--- src/rtl/qpsk_symbol_mapper.sv ---
// Byte FIFO feeding a Gray-coded QPSK mapper (Q2.13). Emits one symbol per
// SYM_PERIOD clocks with a one-cycle read strobe, inserting zero filler when starved.
module qpsk_symbol_mapper #(
   parameter int          SYM_PERIOD = 3,
   parameter int          FIFO_DEPTH = 4,
   parameter logic [15:0] AMP        = 16'h16A1
) (
   input  logic        clk,
   input  logic        reset,
   input  logic [7:0]  data_in,
   input  logic        data_valid,
   output logic        data_ready,
   output logic [15:0] sym_i,
   output logic [15:0] sym_q,
   output logic        read,
   output logic        underflow
);
   localparam int          AW      = $clog2(FIFO_DEPTH);
   localparam int          CW      = (SYM_PERIOD > 1) ? $clog2(SYM_PERIOD) : 1;
   localparam logic [CW-1:0] LAST  = CW'(SYM_PERIOD - 1);
   localparam logic [AW:0] FULL    = (AW + 1)'(FIFO_DEPTH);
   localparam logic [15:0] NEG_AMP = ~AMP + 16'd1;

   logic [7:0]    mem [FIFO_DEPTH];
   logic [AW-1:0] wr_ptr, rd_ptr;
   logic [AW:0]   count, count_nxt;
   logic [CW-1:0] slot_cnt;
   logic [1:0]    pair_cnt;
   logic [5:0]    shift;
   logic [1:0]    pair;
   logic          slot, empty, push, pop;

   assign slot  = (slot_cnt == '0);
   assign empty = (count == '0);
   assign push  = data_valid && data_ready;
   // Pop decision uses the pre-edge count, so a same-edge push never bypasses.
   assign pop   = slot && (pair_cnt == 2'd0) && !empty;
   assign pair  = pop ? mem[rd_ptr][7:6] : shift[5:4];

   always_comb begin
      count_nxt = count;
      case ({push, pop})
         2'b10:   count_nxt = count + (AW + 1)'(1);
         2'b01:   count_nxt = count - (AW + 1)'(1);
         default: count_nxt = count;
      endcase
   end

   always_ff @(posedge clk) begin
      if (push) mem[wr_ptr] <= data_in;
   end

   always_ff @(posedge clk or posedge reset) begin
      if (reset) begin
         wr_ptr     <= '0;
         rd_ptr     <= '0;
         count      <= '0;
         data_ready <= 1'b1;
         slot_cnt   <= '0;
         pair_cnt   <= 2'd0;
         shift      <= 6'd0;
         sym_i      <= 16'd0;
         sym_q      <= 16'd0;
         read       <= 1'b0;
         underflow  <= 1'b0;
      end else begin
         if (push) wr_ptr <= wr_ptr + AW'(1);
         if (pop)  rd_ptr <= rd_ptr + AW'(1);
         count      <= count_nxt;
         data_ready <= (count_nxt != FULL);
         slot_cnt   <= (slot_cnt == LAST) ? '0 : slot_cnt + CW'(1);
         read       <= slot;
         underflow  <= 1'b0;
         if (slot) begin
            if (pop || pair_cnt != 2'd0) begin
               sym_i    <= pair[1] ? NEG_AMP : AMP;
               sym_q    <= pair[0] ? NEG_AMP : AMP;
               shift    <= pop ? mem[rd_ptr][5:0] : {shift[3:0], 2'b00};
               pair_cnt <= pair_cnt + 2'd1;
            end else begin
               sym_i     <= 16'd0;
               sym_q     <= 16'd0;
               underflow <= 1'b1;
            end
         end
      end
   end
endmodule

--- config.mk ---
export PLATFORM = ihp-sg13g2
export DESIGN_NAME = qpsk_symbol_mapper
export DESIGN_NICKNAME = d
export VERILOG_FILES = /design/src/rtl/qpsk_symbol_mapper.sv
export SDC_FILE = /design/constraint.sdc
export NUM_CORES = 1
export LEC_CHECK = 0
export BUFFER_PORTS_ARGS = -buffer_cell sg13g2_buf_2
export CELL_PAD_IN_SITES_DETAIL_PLACEMENT = 0
export CELL_PAD_IN_SITES_GLOBAL_PLACEMENT = 1
export CORE_UTILIZATION = 45
export DETAILED_ROUTE_END_ITERATION = 16
export GPL_ROUTABILITY_DRIVEN = 1
export PLACE_DENSITY = 0.77
export RECOVER_POWER = 50
export SETUP_SLACK_MARGIN = 0.02
export SLEW_MARGIN = 20
export SYNTH_ARGS = -nofsm -noshare
export SYNTH_HDL_FRONTEND = slang
export SYNTH_SLANG_ARGS = --single-unit
export TNS_END_PERCENT = 10
--- constraint.sdc ---
create_clock -name clk -period 1.89 [get_ports clk]
set_input_delay 0.0945 -clock clk [delete_from_list [all_inputs] [get_ports clk]]
set_output_delay 0.0945 -clock clk [all_outputs]
set_load 0.01 [all_outputs]
--- ihp-sg13g2_excerpts/config.mk ---
# Some lines of ihp-sg13g2/config.mk
# The design's config.mk overrides what is set with ?=.
export DONT_USE_CELLS += \
sg13g2_lgcp_1 \
sg13g2_sighold \
sg13g2_slgcp_1 \
sg13g2_dfrbp_2
export IO_PLACER_V ?= Metal2
export IO_PLACER_H ?= Metal3
export CORE_MARGIN ?= 17.5
export PLACE_DENSITY ?= 0.65
export MIN_ROUTING_LAYER    ?= Metal2
export MAX_ROUTING_LAYER    ?= Metal5
--- ihp-sg13g2_excerpts/tech.lef ---
# Some lines of ihp-sg13g2/lef/sg13g2_tech.lef
LAYER Metal2
  TYPE ROUTING ;
  DIRECTION VERTICAL ;
  PITCH 0.48 ;
  WIDTH 0.20 ;
END Metal2
LAYER Metal3
  TYPE ROUTING ;
  DIRECTION HORIZONTAL ;
  PITCH 0.42 ;
  WIDTH 0.20 ;
END Metal3
LAYER Metal4
  TYPE ROUTING ;
  DIRECTION VERTICAL ;
  PITCH 0.48 ;
  WIDTH 0.20 ;
END Metal4
LAYER Metal5
  TYPE ROUTING ;
  DIRECTION HORIZONTAL ;
  PITCH 0.42 ;
  WIDTH 0.20 ;
END Metal5
# Some lines of ihp-sg13g2/lef/sg13g2_stdcell.lef
SITE CoreSite
  CLASS CORE ;
  SIZE 0.48 BY 3.78 ;
END CoreSite
--- ihp-sg13g2_excerpts/setRC.tcl ---
# Some lines of ihp-sg13g2/setRC.tcl
# Resistance in kohm and capacitance in pF, per um of wire. Final timing uses extracted values instead.
set_layer_rc -layer Metal2 -resistance 2.53519E-03 -capacitance 1.69121E-04
set_layer_rc -layer Metal3 -resistance 1.54329E-03 -capacitance 1.82832E-04
set_layer_rc -layer Metal4 -resistance 6.31424E-04 -capacitance 1.66454E-04
set_layer_rc -layer Metal5 -resistance 6.84051E-04 -capacitance 8.57431E-05
set_wire_rc -signal -resistance 2.07259E-03 -capacitance 1.73072E-04
set_wire_rc -clock -resistance 2.48603E-03 -capacitance 1.44812E-04
--- ihp-sg13g2_excerpts/cells.lib ---
/* An excerpt, not the whole library; the values are those that the flow read. It holds, for a
   selection of cell families, the type with the most instances after synthesis of run 1. It also
   covers part of the worst setup path after layout of run 1. Some of that path's arcs have their
   delay table, in full. Of an arc's conditions, only those that set its delay on the path are kept.
   Further tables are examples, with their first few index points only. Other cells, attributes and
   tables are omitted. */
/* ihp-sg13g2/lib/sg13g2_stdcell_typ_1p20V_25C.lib */
library (sg13g2_stdcell_typ_1p20V_25C) {
  delay_model : table_lookup;
  capacitive_load_unit (1,pf);
  leakage_power_unit : "1pW";
  time_unit : "1ns";
  voltage_unit : "1V";
  input_threshold_pct_fall : 50;
  input_threshold_pct_rise : 50;
  nom_temperature : 25;
  nom_voltage : 1.2;
  output_threshold_pct_fall : 50;
  output_threshold_pct_rise : 50;
  slew_lower_threshold_pct_fall : 20;
  slew_lower_threshold_pct_rise : 20;
  slew_upper_threshold_pct_fall : 80;
  slew_upper_threshold_pct_rise : 80;
  operating_conditions (sg13g2_stdcell_typ_1p20V_25C) {
    process : 1;
    temperature : 25;
    voltage : 1.2;
  }
  lu_table_template (TIMING_DELAY_7x7ds1) {
    variable_1 : input_net_transition;
    variable_2 : total_output_net_capacitance;
  }
  power_lut_template (passive_POWER_7x1ds1) {
    variable_1 : input_transition_time;
  }
  cell (sg13g2_buf_1) {
    area : 7.2576;
    cell_leakage_power : 110.317;
    pin (X) {
      direction : "output";
      function : "A";
      max_capacitance : 0.3;
    }
    pin (A) {
      direction : "input";
      capacitance : 0.00226339;
    }
  }
  cell (sg13g2_dfrbpq_1) {
    area : 48.9888;
    cell_leakage_power : 510.516;
    pin (Q) {
      direction : "output";
      function : "IQ";
      max_capacitance : 0.3;
      timing () {
        related_pin : "CLK";
        timing_sense : non_unate;
        timing_type : rising_edge;
        cell_rise (TIMING_DELAY_7x7ds1) {
          index_1 ("0.0186, 0.0966, 0.174, 0.3294, 0.6408, 1.263, 2.5074");
          index_2 ("0.001, 0.0234, 0.039, 0.0648, 0.108, 0.18, 0.3");
          values ( \
            "0.156312, 0.221556, 0.264872, 0.336742, 0.456284, 0.655461, 0.98727", \
            "0.193883, 0.259702, 0.303134, 0.374646, 0.494267, 0.693571, 1.02603", \
            "0.219552, 0.28525, 0.328671, 0.400172, 0.519756, 0.718981, 1.05283", \
            "0.258003, 0.323679, 0.367198, 0.438686, 0.558207, 0.75734, 1.0894", \
            "0.313349, 0.378983, 0.422406, 0.494019, 0.613563, 0.812697, 1.14462", \
            "0.389671, 0.455303, 0.498808, 0.570266, 0.689911, 0.889149, 1.22102", \
            "0.492522, 0.55849, 0.601935, 0.673454, 0.793027, 0.992345, 1.32417" \
          );
        }
      }
    }
    pin (CLK) {
      direction : "input";
      capacitance : 0.00276968;
      internal_power () {
        rise_power (passive_POWER_7x1ds1) {
          index_1 ("0.0186, 0.0966");
          values ( \
            "0.0110468, 0.0106605" \
          );
        }
      }
    }
    pin (D) {
      direction : "input";
      capacitance : 0.00141962;
    }
    pin (RESET_B) {
      direction : "input";
      capacitance : 0.00508666;
    }
    ff (IQ,IQN) {
      clear : "RESET_B'";
      clocked_on : "CLK";
      next_state : "D";
    }
  }
  cell (sg13g2_mux2_1) {
    area : 18.144;
    cell_leakage_power : 246.339;
    pin (X) {
      direction : "output";
      function : "(!S*A0)+(S*A1)";
      max_capacitance : 0.3;
    }
    pin (A0) {
      direction : "input";
      capacitance : 0.00278055;
    }
    pin (A1) {
      direction : "input";
      capacitance : 0.00288461;
    }
    pin (S) {
      direction : "input";
      capacitance : 0.00505031;
    }
  }
  cell (sg13g2_mux4_1) {
    area : 38.1024;
    pin (X) {
      direction : "output";
      function : "(A0*(!S0*!S1))+(A1*(S0*!S1))+(A2*(!S0*S1))+(A3*(S0*S1))";
      max_capacitance : 0.3;
      timing () {
        related_pin : "S0";
        timing_sense : negative_unate;
        timing_type : combinational;
        when : "(A2 * !A3 * S1)";
        cell_fall (TIMING_DELAY_7x7ds1) {
          index_1 ("0.0186, 0.0966, 0.174, 0.3294, 0.6408, 1.263, 2.5074");
          index_2 ("0.001, 0.0234, 0.039, 0.0648, 0.108, 0.18, 0.3");
          values ( \
            "0.194835, 0.275779, 0.316005, 0.376246, 0.473544, 0.633285, 0.898353", \
            "0.234428, 0.315231, 0.355565, 0.416041, 0.513167, 0.672991, 0.938279", \
            "0.259685, 0.3404, 0.380296, 0.440952, 0.538142, 0.697789, 0.963171", \
            "0.296848, 0.377372, 0.417106, 0.477745, 0.574825, 0.734406, 0.999884", \
            "0.352369, 0.433161, 0.472763, 0.533236, 0.630368, 0.789764, 1.05485", \
            "0.432988, 0.514317, 0.554269, 0.61458, 0.711835, 0.871289, 1.13639", \
            "0.545097, 0.628162, 0.66899, 0.729649, 0.827378, 0.987331, 1.25271" \
          );
        }
      }
    }
    pin (A0) {
      direction : "input";
      capacitance : 0.0027824;
    }
    pin (A1) {
      direction : "input";
      capacitance : 0.00275974;
    }
    pin (A2) {
      direction : "input";
      capacitance : 0.00278105;
    }
    pin (A3) {
      direction : "input";
      capacitance : 0.00284281;
    }
    pin (S0) {
      direction : "input";
      capacitance : 0.00824878;
    }
    pin (S1) {
      direction : "input";
      capacitance : 0.00501805;
    }
  }
}
The excerpt's cells in the synthesized netlist of run 1
Instances and area: dfrbpq_1 (count 56, total area 2743.4 um^2); mux2_1 (count 32, total area 580.6 um^2); buf_1 (count 28, total area 203.2 um^2); mux4_1 (count 8, total area 304.8 um^2); types not in the excerpt (27) (count 93, total area 952.1 um^2); all cells (count 217, total area 4784.2 um^2).

Worst setup path after layout of run 1, arc by arc
Extracted parasitics: loads include the wires, and delays are computed at the effective capacitance, not at the whole load.

Path kind: reg-to-reg. Launch clock arrival: 0.2290 ns.

Arc by arc: dfrbpq_1 (timing arc CLK to Q, edges rise to rise, wire delay to the input 0.0000 ns, input transition 0.0486 ns, fanout 6, output load 0.0657 pF, cell delay 0.3529 ns); buf_1 (timing arc A to X, edges rise to rise, wire delay to the input 0.0007 ns, input transition 0.2694 ns, fanout 5, output load 0.0447 pF, cell delay 0.2496 ns); mux4_1 (timing arc S0 to X, edges rise to fall, wire delay to the input 0.0002 ns, input transition 0.1877 ns, fanout 1, output load 0.0051 pF, cell delay 0.2778 ns); a22oi_1 (timing arc A2 to Y, edges fall to rise, wire delay to the input 0.0000 ns, input transition 0.0458 ns, fanout 1, output load 0.0034 pF, cell delay 0.0862 ns); inv_1 (timing arc A to Y, edges rise to fall, wire delay to the input 0.0000 ns, input transition 0.0829 ns, fanout 1, output load 0.0018 pF, cell delay 0.0390 ns).

Arrival time: 1.2355 ns. Data required time: 2.0118 ns. Slack: 0.7763 ns.

==> results of run 1 <==
## area by class of cell
type                    instances  area share (%)
flip-flops and latches         56            52.2
multi-input cells             112            31.5
repair buffers                 54            8.05
tie cells                      32            4.42
clock buffers                   9            2.49
inverters                      13            1.35
## final timing paths
path,start,slack (ns),endpoint,cells past startpoint
setup / recovery,rd_ptr[0],0.78,shift[0],4
min in group asynchronous,reset,0.17,data_ready,2
max in group asynchronous,reset,1.20,shift[5],4
setup reg to reg,rd_ptr[0],0.78,shift[0],4
hold reg to reg,slot_cnt[1],0.28,slot_cnt[1],1
hold / removal,data_in[2],0.07,mem[2][2],2
## power by group
| part | internal (mW) | switching (mW) | total (mW) |
|---|---|---|---|
| sequential | 2.34 | 0.280 | 2.62 |
| clock | 0.176 | 0.242 | 0.418 |
| combinational | 0.708 | 0.508 | 1.22 |
| total | 3.22 | 1.03 | 4.25 |
## worst max-delay path: stages, from the launching register on
cell and delay [ns]:
dfrbpq_1 0.35, buf_1 0.25, mux4_1 0.28, a22oi_1 0.09
inv_1 0.04
## per-layer routing
| metal | routed length (um) | vias to the layer above |
|---|---|---|
| Metal1 | - | 867 |
| Metal2 | 3540 | 708 |
| Metal3 | 3720 | 2 |
| Metal4 | 3 | 0 |
| Metal5 | 0 | - |
## logic make-up (layout without fill, tap and decap cells)
group           after synthesis  after routing  share of synthesized area [%]
flops                        56             56                           57.3
compound gates               24             24                           5.22
other cells                   1             32                          0.152
simple gates                 40             40                           8.46
buf+inv                      48             76                           7.89
xor+xnor                      8              8                           2.43
mux                          40             40                           18.5
## cells in the final DEF, fill, tap and decap left out, drive strengths merged
master / n
a21o: 2
a221oi: 1
a22oi: 11
and3: 2
buf: 63
dfrbpq: 56
inv: 13
mux2: 32
mux4: 8
nand2: 11
nand2b: 2
nand3b: 4
nand4: 1
nor2: 9
nor2b: 2
nor3: 3
nor4: 1
o21ai: 10
or2: 3
or3: 1
or4: 1
tiehi: 32
xnor2: 7
xor2: 1
## synthesized netlist by cell type (2+ instances only)
cell,n
and3_1,2
nor2_2,4
xnor2_1,7
buf_1,28
mux2_1,32
nand2_2,2
nor2_1,5
inv_1,13
nand3b_1,4
buf_4,2
o21ai_1,10
buf_2,3
nand2b_1,2
buf_8,2
dfrbpq_1,56
a21o_1,2
nand2_1,9
or2_1,3
a22oi_1,11
mux4_1,8
nor3_1,2
## flip-flops by register name (all words and copies together), names as in the netlist
signal	cells
rd_ptr	2
underflow	1
shift	6
wr_ptr	2
data_ready	1
count	3
sym_q	2
pair_cnt	2
mem	32
sym_i	3
slot_cnt	2
## per-stage QoR
step	cell area, um^2	utilization (%)
finish	5250	52.0
global route	5250	52.0
CTS	5310	52.6
detailed placement	5180	51.3
global placement	5180	51.3
floorplan	5010	-
==> impl_metrics.json, run 1 <==
{
  "maxSlewViolCount": 0,
  "skew_ns": 0.00186,
  "nets": 289,
  "critPathMaxFanout": 6,
  "fin_crit_sh_pct": 58.9,
  "cap_violations": 0,
  "totalWireLength_um": 7270,
  "grt_util_metal3_pct": 9.38,
  "p_per_area_nw_per_um2": 809,
  "dp_cells": 267,
  "hpwl_um": 5620,
  "min_path_type": "input pin to register",
  "pin_count": 46,
  "clk_path_buf_depth": 2,
  "end_kind": "register",
  "cts_resized": 0,
  "seq_area_frac_synth_pct": 57.3,
  "total_power_mw": 4.25,
  "yosysTopAreaCellShare_pct": 57.3,
  "root_buffer": "buf_4",
  "design.core.area_um2": 10100,
  "finalHoldViolCount": 0,
  "diodes": 0,
  "fin_hold_ws_ns": 0.0726,
  "postRouteAntennaNets": 0,
  "netlist_instances": 217,
  "ys.flop_type": "dfrbpq_1",
  "fin_setup_tns_ns": 0,
  "gp_congestion": 0.538,
  "grt_remaining_overflow": 0,
  "tapCellCount": 0,
  "dp_slack_ns": 0.786,
  "firstDrtPassIters": 3,
  "worst_slew_pin_slew_ns": 0.500,
  "multi_input_area_um2": 1650,
  "postCtsHoldBufs": 0,
  "finalSetupViolations": 0,
  "ys_seq_elements": 56,
  "cts_setup_buffers": 0,
  "status": "complete, no violations",
  "viasPerCell": 5.71,
  "grt_pass1_wl_um": 11400,
  "yosysWarnings": 1,
  "antenna_found_initial": 0,
  "rows": 26,
  "syn-cell-area_um2": 4780,
  "cts-buffers-inserted": 9,
  "crit_type": "register to register",
  "syn2layout_area_growth_pct": 9.78,
  "cp.required_ns": 2.01,
  "start_util_pct": 47.4,
  "die_w_um": 138,
  "slew-limit-headroom_pct": 80.1,
  "layout-drive-gt1-share_pct": 12.3,
  "dieArea_um2": 19100,
  "htree_levels": 3,
  "clkTransAtPathRegs_ns": 0.05,
  "vdd_drop_max_mv": 10.0,
  "synth_area_leaders": "dfrbpq_1 (57%), mux2_1 (12%), mux4_1 (6.4%)",
  "clock_sinks": 56,
  "syn_area_per_cell_um2": 22.0,
  "use_metal4_pct": 0,
  "yosys.area.top_type": "dfrbpq_1",
  "synth.distinct_cells": 31,
  "drv_fanout": 0,
  "grt_util_metal2_pct": 12.3,
  "arrival_ns": 1.24,
  "grt_start_max_net_pins": 9,
  "finalNonFillerCells": 276,
  "fin_ws_ns": 0.776,
  "power_leakage_nw": 327,
  "rsz0062_at_grt": "no",
  "insertion_delay_ns": 0.23,
  "regArea_um2": 2740,
  "fp.dieH_um": 138,
  "dr.first_iter.drc_count": 69,
  "num_vias": 1577,
  "busiest_layer": "Metal2",
  "track_usage_pct": 5.35,
  "routedWlPerCell_um": 26.3,
  "grt_pass1_vias": 1697,
  "remaining_drc_errors": 0,
  "finalCriticalPeriod_ns": 1.11,
  "cts_tree": "built",
  "port_buffers": 45,
  "startpoint_type": "register",
  "n_fill_cell": 573,
  "fmax_ghz": 0.898
}
Power figures use the tool's default switching activity.
==> run 2: changes to the inputs <==
Settings changed: CORE_UTILIZATION 45 to 42, PLACE_DENSITY 0.77 to 0.75.
Clock period 1.89 ns to 0.9 ns, I/O delays scaled along.
==> run 2 against run 1 <==
Net effect:
- global-route usage is 0.081 points lower
- critical path depth is 1 higher
- flip-flop and latch count stayed put
- worst setup slack worse by 0.81 ns
- clock-buffer cell count is 7 higher
- final area is 8.2% higher
- fmax is 19% higher
- first-iteration DRC count is 16% lower
- the flow now finishes with violations (negative setup slack)
- wire length is 3.5% higher
- critical endpoint is now count[1]
==> impl_metrics.json, run 2 (same netlist as run 1, synthesis figures left out) <==
{
  "arrival_ns": 1.04,
  "p_per_area_nw_per_um2": 1670,
  "fin_util_pct": 52.5,
  "root_buffer": "buf_4",
  "fmax_ghz": 1.07,
  "maxSlewViolCount": 0,
  "port_buffers": 45,
  "fp.dieH_um": 142,
  "violations": "negative setup slack",
  "postRouteAntennaNets": 0,
  "power_leakage_nw": 355,
  "hpwl_um": 5540,
  "clkTransAtPathRegs_ns": 0.05,
  "cp.required_ns": 1.01,
  "dp_slack_ns": -0.0328,
  "finalCriticalPeriod_ns": 0.932,
  "num_vias": 1710,
  "viasPerCell": 5.61,
  "drv_fanout": 0,
  "fin_ws_ns": -0.0321,
  "insertion_delay_ns": 0.23,
  "die_w_um": 142,
  "clk_path_buf_depth": 2,
  "fin_crit_sh_pct": 104,
  "largest_register_ffs": 32,
  "syn2layout_area_growth_pct": 18.7,
  "start_util_pct": 44.2,
  "dieArea_um2": 20100,
  "multi_input_area_um2": 1680,
  "vdd_drop_max_mv": 23.1,
  "n_fill_cell": 603,
  "regArea_um2": 2750,
  "finalHoldViolCount": 0,
  "track_usage_pct": 5.27,
  "status": "finished, violations left",
  "rows": 27,
  "rsz0062_at_grt": "yes",
  "dr.first_iter.drc_count": 58,
  "startpoint_type": "register",
  "critPathMaxFanout": 8,
  "fin_setup_tns_ns": -0.157,
  "finalSetupViolations": 8,
  "antenna_found_initial": 0,
  "grt_remaining_overflow": 0,
  "nets": 311,
  "gp_congestion": 0.455,
  "dpl_cell_area_um2": 5460,
  "cts_tree": "built",
  "most-common-layout-cells": "dfrbpq_1 (52), buf_1 (39), buf_2 (34)",
  "diodes": 0,
  "dp_cells": 286,
  "firstDrtPassIters": 4,
  "htree_levels": 3,
  "layout-drive-gt1-share_pct": 23.6,
  "crit_type": "register to register",
  "tapCellCount": 0,
  "reg.largest.list": "mem: 32 flops, shift: 6 flops",
  "slew-limit-headroom_pct": 91.2,
  "pin_count": 46,
  "grt_pass1_vias": 1827,
  "skew_ns": 0.00440,
  "cts-buffers-inserted": 9,
  "final_common_cell": "dfrbpq_1",
  "min_path_type": "input pin to register",
  "remaining_drc_errors": 0,
  "grt_pass1_wl_um": 11800,
  "regMostFlops": "mem",
  "worst_slew_pin_slew_ns": 0.221,
  "grt_start_max_net_pins": 9,
  "totalWireLength_um": 7520,
  "design.core.area_um2": 10800,
  "routedWlPerCell_um": 24.7,
  "cap_violations": 0,
  "finalNonFillerCells": 305,
  "clock_sinks": 56,
  "design_area_um2": 5680,
  "end_kind": "register"
}
==> run 2: cell types whose count changed in the layout (fill, tap and decap cells not counted), moves of 2 or more <==
cell      change
buf_2        +17
dfrbpq_1      -4
nand2_1       -2
buf_8         +9
buf_1         +2
dfrbpq_2      +4
nand2_2       +2
==> run 2: worst paths after layout <==
path,endpoint,cells past startpoint,startpoint,slack (ns)
worst max-delay path,count[1],5,pair_cnt[0],-0.03
worst min-delay path,mem[3][6],2,data_in[6],0.02
worst max register to register,count[1],5,pair_cnt[0],-0.03
worst min register to register,slot_cnt[1],1,slot_cnt[1],0.27
max in group asynchronous,shift[1],4,reset,0.30
min in group asynchronous,count[2],2,reset,0.13
==> run 2: through the flow <==
step	hold WS, ns	total power [mW]
2_1_floorplan	0.174	7.52
3_3_place_gp	0.244	8.48
6_report	0.0223	9.49
4_1_cts	0.00931	9.59
3_5_place_dp	0.260	8.54
5_1_grt	0.00154	10.0
==> run 2: routing by layer <==
layer	GRT usage (%)	wire length (um)
Metal5	0	0
Metal4	0	23
Metal3	8.84	3710
Metal2	12.6	3790
==> run 2: power breakdown <==
part	switching, mW	internal [mW]	total, mW
Sequential	0.479	4.93	5.41
Clock	0.533	0.456	0.989
Combinational	1.26	1.84	3.10
Total	2.27	7.22	9.49
==> run 2: final cells by class <==
class	count	share of cell area [%]
Clock buffer	16	3.19
Inverter	13	1.25
Timing Repair Buffer	76	13.5
Multi-Input combinational cell	112	29.5
Sequential cell	56	48.4
Tie cell	32	4.09
==> run 2: critical path, cell delays in order, from the launching register on <==
cell,delay [ns]
dfrbpq_2,0.19
or4_1,0.23
buf_8,0.10
and3_2,0.11
or2_1,0.11
a22oi_1,0.07
==> run 2: timing repair <==
action | in CTS | in global routing
pin swaps | 12 | 4
endpoints found under the hold margin | 0 | 1
setup endpoints to repair | 13 | 27
hold buffers | 0 | 1
gates cloned | 0 | 0
gates resized for setup | 8 | 7
setup buffers | 2 | 0
==> run 3: changes to the inputs <==
Settings changed: REMOVE_ABC_BUFFERS set to 1.
==> run 3 against run 2 <==
Net effect:
- the flow still finishes with violations (negative setup slack)
- clock-buffer cell count fell by 7
- die area stayed put
- clock power down 12%
- largest power group unchanged
==> impl_metrics.json, run 3 (same netlist as run 1, synthesis figures left out) <==
{
  "worst_slew_pin_slew_ns": 0.229,
  "grt_pass1_vias": 1816,
  "port_buffers": 45,
  "status": "finished, violations left",
  "finalSetupViolations": 7,
  "postRouteAntennaNets": 0,
  "gp_congestion": 0.452,
  "totalWireLength_um": 7520,
  "firstDrtPassIters": 4,
  "most-common-layout-cells": "dfrbpq_1 (52), buf_2 (38), buf_1 (35)",
  "path_cells": "or4_1 > buf_4 > nor2_2 > buf_2 > a22oi_1 > inv_1",
  "root_buffer": "buf_4",
  "pwr-share-clk_pct": 9.3,
  "dr.first_iter.drc_count": 54,
  "r2r_cells": 6,
  "hold_end": "mem[3][7]",
  "fin_ws_ns": -0.0219,
  "critPathMaxFanout": 8,
  "syn2layout_area_growth_pct": 18.1,
  "clk_path_buf_depth": 2,
  "viasPerCell": 5.52,
  "comb_power_share_pct": 33.5,
  "switching_share_pct": 23.8,
  "insertion_delay_ns": 0.23,
  "htree_levels": 3,
  "hpwl_um": 5900,
  "switchingPower_mw": 2.24,
  "regMostFlops": "mem",
  "reg2reg_slack_ns": -0.02,
  "grt_start_max_net_pins": 9,
  "startpoint_type": "register",
  "regArea_um2": 2750,
  "p_int_mw": 7.17,
  "cp.required_ns": 1.01,
  "skew_ns": 0.00598,
  "design_area_um2": 5650,
  "cap_violations": 0,
  "crit_family": "simple AND/OR/NAND/NOR gates",
  "crit_type": "register to register",
  "rsz0062_at_grt": "yes",
  "grt_util_metal2_pct": 11.7,
  "nets": 316,
  "layout-drive-gt1-share_pct": 23.4,
  "min_from": "data_in[7]",
  "dp_slack_ns": -0.0729,
  "grt_util_metal3_pct": 9.20,
  "cp_slowest_cell": "or4_1",
  "arrival_ns": 1.04,
  "reg.largest.list": "mem: 32 flops, shift: 6 flops",
  "multi_input_area_um2": 1670,
  "antenna_found_initial": 0,
  "busiest_layer": "Metal2",
  "r2r-start": "pair_cnt[0]",
  "grt_pass1_wl_um": 11600,
  "slew-limit-headroom_pct": 90.9,
  "max_stage_delay_ns": 0.21,
  "cts_tree": "built",
  "min_path_type": "input pin to register",
  "crit_buf_inv": 3,
  "track_usage_pct": 5.17,
  "end_kind": "register",
  "p_per_area_nw_per_um2": 1670,
  "finalNonFillerCells": 303,
  "num_vias": 1673,
  "start_util_pct": 44.2,
  "drv_fanout": 0,
  "rows": 27,
  "maxSlewViolCount": 0,
  "dieArea_um2": 20100,
  "diodes": 0,
  "largest_register_ffs": 32,
  "power_leakage_nw": 360,
  "grt_remaining_overflow": 0,
  "seqPwrFrac_pct": 57.3,
  "vdd_drop_max_mv": 10.2,
  "dpl_cell_area_um2": 5450,
  "fp.dieH_um": 142,
  "violations": "negative setup slack",
  "finalCriticalPeriod_ns": 0.922,
  "rr_endpoint": "shift[0]",
  "fin_hold_ws_ns": 0.0249,
  "clock_sinks": 56,
  "clkTransAtPathRegs_ns": 0.05,
  "hold_depth": 2,
  "finalHoldViolCount": 0,
  "routedWlPerCell_um": 24.8,
  "fmax_ghz": 1.08,
  "remaining_drc_errors": 0,
  "tapCellCount": 0,
  "final_common_cell": "dfrbpq_1",
  "n_fill_cell": 583,
  "use_metal4_pct": 0,
  "pin_count": 46,
  "cts-buffers-inserted": 9,
  "die_w_um": 142,
  "dp_cells": 290,
  "fin_crit_sh_pct": 102,
  "design.core.area_um2": 10800
}
==> run 3: cell types whose count changed in the layout (fill, tap and decap cells not counted), sizes merged <==
cell	previous run	this run
buf	91	90
dlygate4sd3	1	0
==> run 3: worst register-to-register path, delay by kind of cell (launching register included) <==
| family | cells | stage delay [ns] |
|---|---|---|
| simple gates | 2 | 0.32 |
| buf+inv | 3 | 0.24 |
| flops | 1 | 0.18 |
| compound gates | 1 | 0.06 |
==> run 3: worst max path at each step <==
stage	startpoint	end	slack, ns	cells after the start
floorplan	rd_ptr[0]	shift[2]	-0.14	4
global placement	rd_ptr[0]	shift[5]	-0.04	5
detailed placement	slot_cnt[1]	shift[0]	-0.07	5
CTS	pair_cnt[0]	shift[0]	-0.02	6
global route	pair_cnt[0]	shift[0]	-0.08	6
finish	pair_cnt[0]	shift[0]	-0.02	6
==> run 3: what timing repair did <==
item,in CTS,in global routing
pin swaps,4,7
gates resized for setup,4,9
hold buffers,0,0
endpoints found under the setup margin,16,50
setup buffers,1,3
==> run 3: stage by stage <==
| step | power, mW | utilization [%] | setup TNS (ns) |
|---|---|---|---|
| after global placement | 8.50 | 50.3 | -0.194 |
| after floorplan | 7.21 | - | -1.86 |
| after global routing | 9.90 | 52.2 | -1.45 |
| after CTS | 9.48 | 51.9 | -0.0731 |
| after detailed placement | 8.56 | 50.3 | -0.578 |
| final | 9.41 | 52.2 | -0.0699 |
==> run 3: layout make-up <==
type | count | area share, %
Sequential cell | 56 | 48.7
Multi-Input combinational cell | 112 | 29.5
Timing Repair Buffer | 81 | 14.2
Tie cell | 32 | 4.11
Clock buffer | 9 | 2.31
Inverter | 13 | 1.25
==> run 3: power groups by stage <==
stage | Combinational (mW) | Sequential (mW) | Clock, mW
after floorplan | 1.61 | 5.61 | 0
after global placement | 3.10 | 5.40 | 0
after detailed placement | 3.13 | 5.43 | 0
after CTS | 3.19 | 5.39 | 0.899
after global routing | 3.42 | 5.48 | 0.997
final | 3.15 | 5.39 | 0.871
==> run 3: per-layer routing <==
metal   routed length, um  part of all wire (%)
Metal3               3800                    51
Metal2               3660                    49
Metal4                 56                  0.75
Metal5                  0                     0
